==> src/rtl/uart_pkg.sv <==
// ----------------------------------------------------------------------------
// uart_pkg
// Shared constants and types for the UART baud-rate generation path.
//
// Contents:
//   UART_DIV_W   default width of the integer divisor
//   UART_FRAC_W  default width of the fractional divisor
//   UART_OVS     default number of oversample ticks per bit
//   div_cfg_t    a divisor setting, integer and fractional parts together
// ----------------------------------------------------------------------------
package uart_pkg;

   localparam int UART_DIV_W  = 16;
   localparam int UART_FRAC_W = 4;
   localparam int UART_OVS    = 16;

   // One complete divisor setting. The field names avoid the keyword 'int'.
   typedef struct packed {
      logic [UART_DIV_W-1:0]  int_val;
      logic [UART_FRAC_W-1:0] frac_val;
   } div_cfg_t;

endpackage

==> src/rtl/baud_frac_acc.sv <==
// ----------------------------------------------------------------------------
// baud_frac_acc
// Fractional phase accumulator for the baud generator. Each period boundary
// adds the fractional divisor into acc. The carry out becomes the
// period-extension bit, so the next s_tick period is one cycle longer.
//
// Ports:
//   clk    in   clock
//   rst    in   asynchronous reset, active-low
//   clear  in   synchronous clear of acc and carry (phase restart)
//   step   in   one-cycle strobe at each period boundary
//   frac   in   FRAC_W fractional divisor added on each step
//   carry  out  1 while the current period must be extended by one cycle
// ----------------------------------------------------------------------------
module baud_frac_acc
   import uart_pkg::*;
#(
   parameter int FRAC_W = UART_FRAC_W
) (
   input  logic              clk,
   input  logic              rst,
   input  logic              clear,
   input  logic              step,
   input  logic [FRAC_W-1:0] frac,
   output logic              carry
);

   logic [FRAC_W-1:0] acc;

   // The carry is fully replaced at every step. A long period therefore
   // lasts exactly one period, and the next step re-evaluates it.
   always_ff @(posedge clk or negedge rst) begin
      if (!rst) begin
         acc   <= '0;
         carry <= 1'b0;
      end else if (clear) begin
         acc   <= '0;
         carry <= 1'b0;
      end else if (step) begin
         {carry, acc} <= {1'b0, acc} + {1'b0, frac};
      end
   end

endmodule

==> src/rtl/baud_tick_gen.sv <==
// ----------------------------------------------------------------------------
// baud_tick_gen
// Fractional baud-rate generator for the UART TX and RX paths. It emits a
// one-cycle oversample tick (s_tick) with an average period of
// div_int + div_frac/2^FRAC_W clock cycles. It also emits a bit tick on
// every OVS-th s_tick and a mid-bit tick on s_tick number OVS/2 of each bit.
//
// Ports:
//   clk       in   clock
//   rst       in   asynchronous reset, active-low
//   enable    in   counters advance while high and hold while low
//   restart   in   synchronous phase realign; overrides enable
//   div_int   in   DIV_W integer part of the s_tick period
//   div_frac  in   FRAC_W fractional part of the s_tick period
//   s_tick    out  oversample tick, one-cycle pulse
//   bit_tick  out  coincides with every OVS-th s_tick
//   mid_tick  out  coincides with s_tick number OVS/2 of each bit
//   cfg_err   out  high while the active integer divisor is below 2
// ----------------------------------------------------------------------------
module baud_tick_gen
   import uart_pkg::*;
#(
   parameter int DIV_W  = UART_DIV_W,
   parameter int FRAC_W = UART_FRAC_W,
   parameter int OVS    = UART_OVS
) (
   input  logic              clk,
   input  logic              rst,
   input  logic              enable,
   input  logic              restart,
   input  logic [DIV_W-1:0]  div_int,
   input  logic [FRAC_W-1:0] div_frac,
   output logic              s_tick,
   output logic              bit_tick,
   output logic              mid_tick,
   output logic              cfg_err
);

   localparam int CNT_W = DIV_W + 1;
   localparam int OVS_W = (OVS > 1) ? $clog2(OVS) : 1;

   localparam logic [DIV_W-1:0] DIV_MIN  = DIV_W'(2);
   localparam logic [CNT_W-1:0] CNT_ONE  = CNT_W'(1);
   localparam logic [OVS_W-1:0] OVS_ONE  = OVS_W'(1);
   localparam logic [OVS_W-1:0] OVS_LAST = OVS_W'(OVS - 1);
   localparam logic [OVS_W-1:0] OVS_MID  = OVS_W'(OVS / 2 - 1);

   logic [CNT_W-1:0]  cnt;
   logic [OVS_W-1:0]  ovs_cnt;
   logic [DIV_W-1:0]  act_int;
   logic [FRAC_W-1:0] act_frac;
   logic              load_pending;
   logic              carry;

   logic [DIV_W-1:0]  eff_int;
   logic [CNT_W-1:0]  period;
   logic              at_end;
   logic              run;
   logic              fire;
   logic              reload;

   // The active divisor is clamped to 2, so a bad setting still produces
   // ticks (never back-to-back) instead of locking up. The counter is one
   // bit wider than the divisor so that max divisor plus carry still fits.
   // Reload happens on restart and at each period boundary. It also happens
   // on the first enabled edge after reset, so the first period after reset
   // uses the programmed divisor and not the cleared registers.
   always_comb begin
      eff_int = (act_int < DIV_MIN) ? DIV_MIN : act_int;
      period  = {1'b0, eff_int} + {{DIV_W{1'b0}}, carry};
      at_end  = (cnt == (period - CNT_ONE));
      run     = enable & ~restart;
      fire    = run & at_end;
      reload  = restart | fire | (run & load_pending);
   end

   baud_frac_acc #(
      .FRAC_W (FRAC_W)
   ) u_frac_acc (
      .clk    (clk),
      .rst    (rst),
      .clear  (restart),
      .step   (fire),
      .frac   (act_frac),
      .carry  (carry)
   );

   // Cycle counter and oversample counter. Restart wins over everything.
   // With enable low, both hold, so a resumed period continues its phase.
   always_ff @(posedge clk or negedge rst) begin
      if (!rst) begin
         cnt          <= '0;
         ovs_cnt      <= '0;
         load_pending <= 1'b1;
      end else if (restart) begin
         cnt          <= '0;
         ovs_cnt      <= '0;
         load_pending <= 1'b0;
      end else if (enable) begin
         load_pending <= 1'b0;
         if (at_end) begin
            cnt     <= '0;
            ovs_cnt <= (ovs_cnt == OVS_LAST) ? '0 : (ovs_cnt + OVS_ONE);
         end else begin
            cnt <= cnt + CNT_ONE;
         end
      end
   end

   // Active divisor registers. A write to div_int/div_frac is only sampled
   // at a boundary, so the period in progress is never stretched or cut.
   // cfg_err follows the value being loaded, so it tracks the active setting.
   always_ff @(posedge clk or negedge rst) begin
      if (!rst) begin
         act_int  <= '0;
         act_frac <= '0;
         cfg_err  <= 1'b0;
      end else if (reload) begin
         act_int  <= div_int;
         act_frac <= div_frac;
         cfg_err  <= (div_int < DIV_MIN);
      end
   end

   // Registered tick outputs. bit_tick and mid_tick decode the ovs_cnt value
   // from before the advance, so they coincide with the s_tick that ends the
   // bit or the half-bit. OVS >= 4 keeps the two decodes distinct.
   always_ff @(posedge clk or negedge rst) begin
      if (!rst) begin
         s_tick   <= 1'b0;
         bit_tick <= 1'b0;
         mid_tick <= 1'b0;
      end else begin
         s_tick   <= fire;
         bit_tick <= fire & (ovs_cnt == OVS_LAST);
         mid_tick <= fire & (ovs_cnt == OVS_MID);
      end
   end

endmodule

==> config.mk <==
export PLATFORM = asap7
export DESIGN_NAME = baud_tick_gen
export DESIGN_NICKNAME = d
export VERILOG_FILES = /design/src/rtl/uart_pkg.sv /design/src/rtl/baud_frac_acc.sv /design/src/rtl/baud_tick_gen.sv
export SDC_FILE = /design/constraint.sdc
export NUM_CORES = 1
export LEC_CHECK = 0
export ABC_AREA = 1
export BUFFER_PORTS_ARGS = -buffer_cell BUFx2_ASAP7_75t_R
export CAP_MARGIN = 20
export CELL_PAD_IN_SITES_DETAIL_PLACEMENT = 1
export CELL_PAD_IN_SITES_GLOBAL_PLACEMENT = 2
export CORE_UTILIZATION = 42
export CORNER = BC
export DETAILED_ROUTE_END_ITERATION = 6
export PLACE_DENSITY_LB_ADDON = 0.12
export SETUP_SLACK_MARGIN = 40.0
export SYNTH_ARGS = -nofsm -noshare
export SYNTH_HDL_FRONTEND = slang
export SYNTH_SLANG_ARGS = --single-unit
==> constraint.sdc <==
# times in ps, capacitances in fF
create_clock -name clk -period 420 [get_ports clk]
set_input_delay 0 -clock clk [delete_from_list [all_inputs] [get_ports clk]]
set_output_delay 0 -clock clk [all_outputs]
set_load 1 [all_outputs]
==> reports/qor.yml, run 1 <==
outcome:
  run_status: "finished, final reports clean"
sta:
  tightest_slew_ps: 195
  fin_setup_tns_ps: 0
  final.setup.worst_slack_ps: 52.0
  hold_viol: 0
  finClkSkew_ps: 3.73
  fin_crit_sh_pct: 87.6
  slew_violations: 0
  min_period_ps: 368
  relSlewSlack_pct: 39.2
  finalSetupViolCount: 0
  max_freq_mhz: 2720
  rsz0062_at_grt: "false"
logic_synthesis:
  syn_avg_cell_area_um2: 0.135
  async_reset_ff_share_pct: 100
  yosysWarnings: 1
  synth_seq_cells: 51
  netlist.area_leader.share_pct: 33.5
  synth_area_leaders: "DFFASRHQNx1 34%, NAND2x1 12%, OAI21x1 9.3%, NAND3x1 8.9%, NOR2x1 5.9%"
  yosysMostFrequentCell: "NAND2x1"
  synth.distinct_cells: 34
  yosysTopAreaCell: "DFFASRHQNx1"
  synth_ff_type: "DFFASRHQNx1"
  syn-cell-area_um2: 57.7
  synth_common_cells: "76 x NAND2x1, 70 x INVx1, 51 x DFFASRHQNx1"
  seq_area_frac_synth_pct: 33.5
  synth_cells: 428
pwr:
  power.switching_mw: 0.159
  p_leak_nw: 37.0
  p_sw_share_pct: 39.9
  seq_power_share_pct: 35.7
  p_int_mw: 0.240
  finalPower_mw: 0.399
  ir_drop_mv: 2.20
  clockPowerShare_pct: 27.0
  power_density_nw_per_um2: 5520
  power_frac_comb_pct: 37.3
floorplan:
  rows: 43
  die_h_um: 13.7
  die_x_um: 13.7
  pin_count: 28
  initial_core_util_pct: 42.6
  dieArea_um2: 188
  coreArea_um2: 135
final_layout:
  num_antenna_cells: 0
  nFillCells: 1004
  syn_to_final_growth_pct: 25.4
  fin_util_pct: 53.4
  nets: 636
  layout-drive-gt1-share_pct: 31.5
  multi_input_area_um2: 33.8
  register_area_um2: 19.3
setup_path:
  crit_type: "reg2reg"
  cp-start-kind: "flop"
  path_max_fanout: 22
  end_kind: "flop"
  slowest_delay_ps: 58
  cpMostUsedCell: "NAND2x1"
  critical-path-slowest-cell: "DFFASRHQNx1"
  critPathTopFamily: "simple AND/OR/NAND/NOR gates"
  critPathBufInv: 2
  crit_path_cell_trace: "AND2x4, NAND2x1, NOR2x1, NAND2x1, AOI21x1, NAND3x1, OAI21x1, NAND2x1, NOR2x1, NAND3x1, NOR2x1, AOI21x1, BUFx4f, NAND3x1, NAND2x1, BUFx2"
  required_ps: 454
  crit_arrival_ps: 402
  r2r_slack_ps: 52
global_routing:
  grt_pass1_wl_um: 2000
  track_usage_pct: 8.18
  grt_max_degree: 52
  grt-ovfl-total: 0
  grt_pass1_vias: 4112
clocking:
  htreeDepth: 2
  cts.path.max_buffers: 2
  clkLatencyLatePin_ps: 46
  cts_buffers: 5
  cts_tree: "done"
  clk_pin_slew_ps: 23
  cts_sinks: 51
  root_buffer: "BUFx4"
job:
  maxCapViolCount: 0
detailed_routing:
  drc: 0
  viasPerCell: 5.95
  wl_per_cell_um: 1.75
  antenna_left: 0
  dr.pass1.iters: 3
  drt-initial-drc-count: 48
  finalWirelength_um: 1220
  vias: 4139
placed_design:
  dp_hpwl_um: 849
  io_buffers: 27
  globalplace.congestion: 0.572
  dp_slack_ps: 50.9
hold_path:
  hold_class: "in2reg"
worst register-to-register path, delay by kind of cell (launching register included):
kind	cells	stage delay, ps
buffers and inverters	2	47
AOI/OAI and AO/OA	3	59
DFF	1	58
and+or+nand+nor	11	192
final timing paths:
| path | startpoint | endpoint | cells after the start |
|---|---|---|---|
| setup / recovery | act_int[4] | act_frac[0] | 16 |
| hold / removal | restart | cnt[2] | 4 |
| setup reg to reg | act_int[4] | act_frac[0] | 16 |
| hold reg to reg | ovs_cnt[1] | ovs_cnt[1] | 1 |
| max in group asynchronous | rst | load_pending | 3 |
| min in group asynchronous | rst | ovs_cnt[3] | 3 |
layer usage:
metal,vias to the layer above,track usage [%],routed length [µm]
M1,1642,-,-
M2,2382,18.9,514
M3,101,17.1,631
M4,14,2.02,59
M5,0,1.52,16
M6,0,0,0
M7,-,0,0
metrics by stage:
step	std cells	instance area [µm²]	hold slack (ps)
6_report	696	72.3	3.65
5_1_grt	696	72.3	4.00
4_1_cts	681	70.9	2.20
3_5_place_dp	583	63.5	11.9
3_3_place_gp	583	63.5	11.6
2_1_floorplan	478	59.9	-25.8
power groups by stage:
stage          combinational (mW)  clock [mW]  sequential [mW]
6_report                    0.149       0.108            0.142
5_1_grt                     0.156       0.114            0.143
4_1_cts                     0.138       0.109            0.144
3_5_place_dp                0.119           0            0.148
3_3_place_gp                0.119           0            0.147
2_1_floorplan               0.104           0            0.144
timing repair:
action	in CTS	in global routing
gates resized for setup	0	4
endpoints found under the setup margin	0	24
hold buffers	90	0
setup buffers	0	15
hold endpoints to repair	78	0
layout by cell type, fill, tap and decap left out, types with 4 or more instances in the layout:
cell and count:
BUFx3 18, OR4x1 4, NAND2x2 6, DFFASRHQNx1 51, AND3x1 18, AND2x2 8
INVx1 70, XNOR2x2 7, BUFx4 5, NAND3x2 4, AOI21x1 10, NAND3x1 32
XOR2x2 12, NOR2x1 39, OAI21x1 46, TIEHIx1 51, BUFx2 118, NAND2x1 76
NOR3x1 10
cell families after synthesis:
group                    after synthesis  share of synthesized area (%)
XOR/XNOR                              20                           5.59
AND/OR/NAND/NOR                      206                           39.6
buffers and inverters                 85                           7.81
AO/OA/AOI/OAI                         62                           12.4
other                                  1                         0.0759
adder cells (fa/ha/maj)                3                           1.06
flip-flops                            51                           33.5
sequential cells by signal, indices dropped and copies added, names as in the netlist:
name,cells
load_pending,1
act_int,16
s_tick,1
ovs_cnt,4
bit_tick,1
act_frac,4
u_frac_acc.acc,4
cnt,17
cfg_err,1
mid_tick,1
u_frac_acc.carry,1
area by class of cell:
cell class / count / area share [%]
Clock buffer: 7 / 1.05
Clock inverter: 1 / 0.141
Inverter: 71 / 4.32
Multi-Input combinational cell: 291 / 46.7
Sequential cell: 51 / 26.7
Tap cell: 86 / 3.47
Tie cell: 51 / 3.09
Timing Repair Buffer: 138 / 14.5
No activity file was read; power rests on OpenSTA's default activity.
==> inputs of run 2 (changes only) <==
Settings changed: ABC_CLOCK_PERIOD_IN_PS set to 420, RECOVER_POWER set to 100.
==> run 2 against run 1 <==
  * Count of clock-buffer cells in the layout is the same
  * Largest cell class unchanged
  * Flip-flop and latch count did not move
  * Register-to-register slack got worse by 12 ps
  * Largest power group unchanged
  * Highest routed layer unchanged
  * Critical endpoint is now act_int[13]
  * Non-clock buffer count is the same
==> reports/qor.yml, run 2 (synthesized netlist as in run 1, its figures left out) <==
hold_path:
  hold_depth: 4
  min_from: "restart"
  hold_class: "in2reg"
  min_to: "cnt[2]"
setup_path:
  cp-start-kind: "flop"
  r2r_slack_ps: 40
  path_max_fanout: 12
  r2r_start: "act_int[12]"
  rr_endpoint: "act_int[13]"
  crit_arrival_ps: 426
  required_ps: 466
  crit_type: "reg2reg"
  end_kind: "flop"
  rr_worst_depth: 19
sta:
  rsz0062_at_grt: "false"
  fin_crit_sh_pct: 90.5
  hold_slack_ps: 3.36
  finClkSkew_ps: 3.70
  relSlewSlack_pct: 39.3
  fin_setup_tns_ps: 0
  min_period_ps: 380
  tightest_slew_ps: 194
  hold_viol: 0
  slew_violations: 0
  max_freq_mhz: 2630
  finalSetupViolCount: 0
final_layout:
  multi_input_area_um2: 33.6
  num_antenna_cells: 0
  largest_reg_flops: 17
  nFillCells: 1005
  layout_commonest_cell: "BUFx2"
  fin_util_pct: 53.2
  syn_to_final_growth_pct: 25.0
  layout_common_cells: "119 x BUFx2, 77 x NAND2x1, 70 x INVx1"
  nets: 636
  regMostFlops: "cnt"
  register_area_um2: 19.3
  top_regs: "cnt (17), act_int (16)"
  layout-drive-gt1-share_pct: 31.1
detailed_routing:
  drt-initial-drc-count: 48
  viasPerCell: 5.93
  wl_per_cell_um: 1.76
  antenna_left: 0
  wl_m3_um: 632
  m2_length_um: 518
  drc: 0
  dr.pass1.iters: 3
  finalWirelength_um: 1230
  vias: 4130
  wl_m4_um: 59
floorplan:
  die_h_um: 13.7
  pin_count: 28
  initial_core_util_pct: 42.6
  rows: 43
  coreArea_um2: 135
  die_x_um: 13.7
  dieArea_um2: 188
pwr:
  power_density_nw_per_um2: 5520
  power.switching_mw: 0.159
  seq_power_share_pct: 35.8
  ir_drop_mv: 2.15
  p_int_mw: 0.239
  clockPowerShare_pct: 27.1
  power_frac_comb_pct: 37.2
  p_sw_share_pct: 39.9
  p_leak_nw: 36.8
outcome:
  run_status: "finished, final reports clean"
global_routing:
  grt-ovfl-total: 0
  grt_max_degree: 52
  grt_pass1_vias: 4112
  grt_pass1_wl_um: 2000
  track_usage_pct: 8.18
clocking:
  clk_pin_slew_ps: 23
  htreeDepth: 2
  clkLatencyLatePin_ps: 46
  cts_sinks: 51
  cts.path.max_buffers: 2
  cts_buffers: 5
  root_buffer: "BUFx4"
  cts_tree: "done"
placed_design:
  globalplace.congestion: 0.572
  dp_hpwl_um: 849
  io_buffers: 27
job:
  maxCapViolCount: 0
==> run 2: final cells by class <==
type / instances / area share (%)
multi-input cells: 291 / 46.6
tie cells: 51 / 3.09
inverters: 71 / 4.33
repair buffers: 138 / 14.5
well taps: 86 / 3.48
flip-flops and latches: 51 / 26.8
clock inverters: 1 / 0.142
clock buffers: 7 / 1.05
==> run 2: worst max-delay path by stage <==
stage	start	end	slack (ps)	depth (start not counted)
2_1_floorplan	act_int[7]	cnt[3]	89	15
3_3_place_gp	act_int[3]	cnt[0]	54	14
5_1_grt	act_int[9]	act_int[13]	23	19
4_1_cts	act_int[3]	act_frac[0]	43	16
3_5_place_dp	act_int[3]	cnt[0]	51	14
6_report	act_int[12]	act_int[13]	40	19
==> run 2: power by group through the flow <==
stage               Combinational [mW]  Clock [mW]  Sequential, mW
finish                           0.148       0.108           0.142
global route                     0.155       0.114           0.143
CTS                              0.138       0.109           0.144
detailed placement               0.119           0           0.148
global placement                 0.119           0           0.147
floorplan                        0.104           0           0.144
==> run 2: stage by stage <==
step / cell area, µm² / power, mW / setup WS [ps] / instances
floorplan: 59.9 / 0.248 / 89.2 / 478
global placement: 63.5 / 0.266 / 53.8 / 583
detailed placement: 63.5 / 0.267 / 50.9 / 583
CTS: 70.9 / 0.392 / 43.0 / 681
global route: 72.1 / 0.412 / 23.1 / 696
finish: 72.1 / 0.398 / 40.1 / 696
==> run 2: critical path, cell delays in order, from the launching register on <==
cell and delay [ps]:
DFFASRHQNx1 59, NAND2x1 19, NOR2x1 14, NAND2x1 14
OAI21x1 15, NAND2x1 32, NOR2x2 27, NAND2x2 20
INVx1 15, NOR3x1 13, NOR2x1 10, NAND2x1 9
NOR2x1 10, NAND2x1 14, OAI21x1 11, BUFx2 36
OAI21x1 15, BUFx2 19, NAND2x2 6, BUFx2 14
==> run 2: layer usage <==
metal	vias up	share of wire [%]	GRT usage, %
M7	-	0	0
M3	108	52	17.1
M5	0	1.3	1.52
M6	0	0	0
M2	2364	42	18.9
M1	1643	-	-
M4	15	4.8	2.02
==> run 2: what timing repair did <==
item / CTS / global route
setup endpoints to repair: 0 / 24
setup buffers: 0 / 15
endpoints found under the hold margin: 78 / 0
hold buffers: 90 / 0
gates resized for setup: 0 / 4
==> inputs of run 3 (changes only) <==
Settings changed: ABC_AREA 1 to not set.
==> run 3 against run 2 <==
  * First-iteration DRC count grew 100%
  * Critical path type unchanged
  * Critical endpoint is now act_int[4]
  * Die area fell by 14%
  * Hold slack worse by 1.5 ps
  * Global-route usage decreased by 0.18 points
==> reports/qor.yml, run 3 <==
final_layout:
  layout-drive-gt1-share_pct: 48.0
  fin_area_um2: 59.5
  num_antenna_cells: 0
  layout_commonest_cell: "BUFx2"
  finalNonFillerCells: 545
  fin_util_pct: 52.9
  largest_reg_flops: 17
  nets: 493
  top_regs: "cnt (17), act_int (16)"
  regMostFlops: "cnt"
  layout_common_cells: "99 x BUFx2, 51 x DFFASRHQNx1, 51 x TIEHIx1"
  syn_to_final_growth_pct: 22.5
setup_path:
  crit_arrival_ps: 421
  r2r_slack_ps: 41
  required_ps: 461
  r2r_start: "act_int[7]"
  end_kind: "flop"
  critical-path-slowest-cell: "DFFASRHQNx1"
  slowest_delay_ps: 59
  cp-startpoint: "act_int[7]"
  cp-start-kind: "flop"
  crit_type: "reg2reg"
  path_max_fanout: 19
  crit_path_cell_trace: "AND5x1, AND5x1, OA211x2, XNOR2x2, OR5x1, OR4x1, BUFx2, OA211x2, AO21x2, BUFx2"
global_routing:
  grt_max_degree: 52
  grt-ovfl-total: 0
  grt_pass1_wl_um: 1710
  track_usage_pct: 8.00
  grt_pass1_vias: 3411
detailed_routing:
  antenna_left: 0
  dr.pass1.iters: 4
  viasPerCell: 6.59
  finalWirelength_um: 1030
  drt-initial-drc-count: 98
  drc: 0
  wl_per_cell_um: 1.89
  vias: 3590
logic_synthesis:
  synth_compound_area_share_pct: 19.3
  synth-simple-area-share_pct: 20.0
  syn_avg_cell_area_um2: 0.150
  synth_seq_cells: 51
  synth_common_cells: "51 x DFFASRHQNx1, 39 x INVx1, 28 x AND3x1"
  async_reset_ff_share_pct: 100
  netlist.area_leader.share_pct: 39.8
  synth_fa_ha_area_share_pct: 1.26
  synth_ff_type: "DFFASRHQNx1"
  synth.distinct_cells: 41
  seq_area_frac_synth_pct: 39.8
  synth_cells: 324
  yosysTopAreaCell: "DFFASRHQNx1"
  synth_comb_area_leader: "simple AND/OR/NAND/NOR gates"
  yosysMostFrequentCell: "DFFASRHQNx1"
  syn-cell-area_um2: 48.6
  yosysWarnings: 1
  synth-xor-area-share_pct: 12.9
  synth_area_leaders: "DFFASRHQNx1 40%, XOR2x2 6.6%, XNOR2x2 5.9%, OA211x2 5.8%, AND3x1 5.0%"
floorplan:
  die_x_um: 12.8
  dieArea_um2: 163
  die_h_um: 12.8
  pin_count: 28
  initial_core_util_pct: 43.1
  rows: 39
  coreArea_um2: 113
outcome:
  run_status: "finished, final reports clean"
clocking:
  root_buffer: "BUFx4"
  htreeDepth: 2
  clkLatencyLatePin_ps: 45
  cts.path.max_buffers: 2
  cts_sinks: 51
  cts_setup_buffers: 0
  cts_tree: "done"
  cts_buffers: 5
  clk_pin_slew_ps: 22
sta:
  fin_crit_sh_pct: 90.3
  max_freq_mhz: 2640
  finClkSkew_ps: 3.81
  min_period_ps: 379
  hold_slack_ps: 1.90
  finalSetupViolCount: 0
  rsz0062_at_grt: "false"
  tightest_slew_ps: 182
  slew_violations: 0
  fin_setup_tns_ps: 0
  relSlewSlack_pct: 43.3
  hold_viol: 0
hold_path:
  hold_class: "in2reg"
  min_from: "restart"
placed_design:
  io_buffers: 27
  placed_cell_area_um2: 53.9
  dp_hpwl_um: 726
  placed_cells: 469
  globalplace.congestion: 0.588
pwr:
  seq_power_share_pct: 38.4
  power_density_nw_per_um2: 5990
  p_sw_share_pct: 32.9
  power.switching_mw: 0.117
  p_leak_nw: 29.3
  clockPowerShare_pct: 31.4
  ir_drop_mv: 2.03
  p_int_mw: 0.239
  power_frac_comb_pct: 30.3
job:
  maxCapViolCount: 0
## run 3: power groups by stage
stage	Sequential [mW]	Clock [mW]	Combinational, mW
after global placement	0.141	0	0.0904
after floorplan	0.139	0	0.0771
after detailed placement	0.141	0	0.0911
after global routing	0.138	0.117	0.113
final	0.137	0.112	0.108
after CTS	0.137	0.113	0.107
## run 3: critical path: cells and delay by family (launching register included)
family	cells	cell delay [ps]
AOI/OAI and AO/OA	3	73
and+or+nand+nor	4	160
DFF	1	59
buffers and inverters	2	54
xor gates and xnor gates	1	25
## run 3: metrics by stage
stage / power [mW] / setup WS, ps
2_1_floorplan: 0.216 / 109
3_3_place_gp: 0.231 / 74.7
3_5_place_dp: 0.232 / 74.1
4_1_cts: 0.358 / 59.2
5_1_grt: 0.368 / 30.4
6_report: 0.356 / 40.7
## run 3: path summary, 6_finish.rpt
check	end	depth (start not counted)
worst max register to register	act_int[4]	10
worst max-delay path	act_int[4]	10
worst min register to register	u_frac_acc.acc[3]	1
worst min-delay path	cnt[1]	5
min in group asynchronous	u_frac_acc.acc[1]	3
max in group asynchronous	load_pending	3
## run 3: logic make-up (layout without fill, tap and decap cells)
group / after synthesis / after routing
AND/OR/NAND/NOR: 98 / 98
other: 1 / 51
adder cells (fa/ha/maj): 3 / 3
flip-flops: 51 / 51
XOR/XNOR: 39 / 39
AO/OA/AOI/OAI: 79 / 79
buffers and inverters: 53 / 146
## run 3: per-layer routing
layer	GRT usage [%]	vias up	routed length, µm	share of wire (%)
M6	0	0	0	0
M1	-	1364	-	-
M2	18.7	2071	434	42
M7	0	-	0	0
M4	2.11	15	61	5.9
M3	16.6	140	521	50
M5	1.63	0	15	1.5
## run 3: layout make-up
| cell class | count | area, µm² |
|---|---|---|
| Tap cell | 78 | 2.27 |
| Inverter | 39 | 1.71 |
| Multi-Input combinational cell | 219 | 25.8 |
| Sequential cell | 51 | 19.3 |
| Tie cell | 51 | 2.23 |
| Timing Repair Buffer | 99 | 7.23 |
| Fill cell | 802 | 53.1 |
| Clock buffer | 8 | 0.933 |
## run 3: timing repair
| item | in CTS | in global routing |
|---|---|---|
| endpoints found under the hold margin | 85 | 3 |
| gates resized for setup | 0 | 0 |
| hold buffers | 67 | 1 |
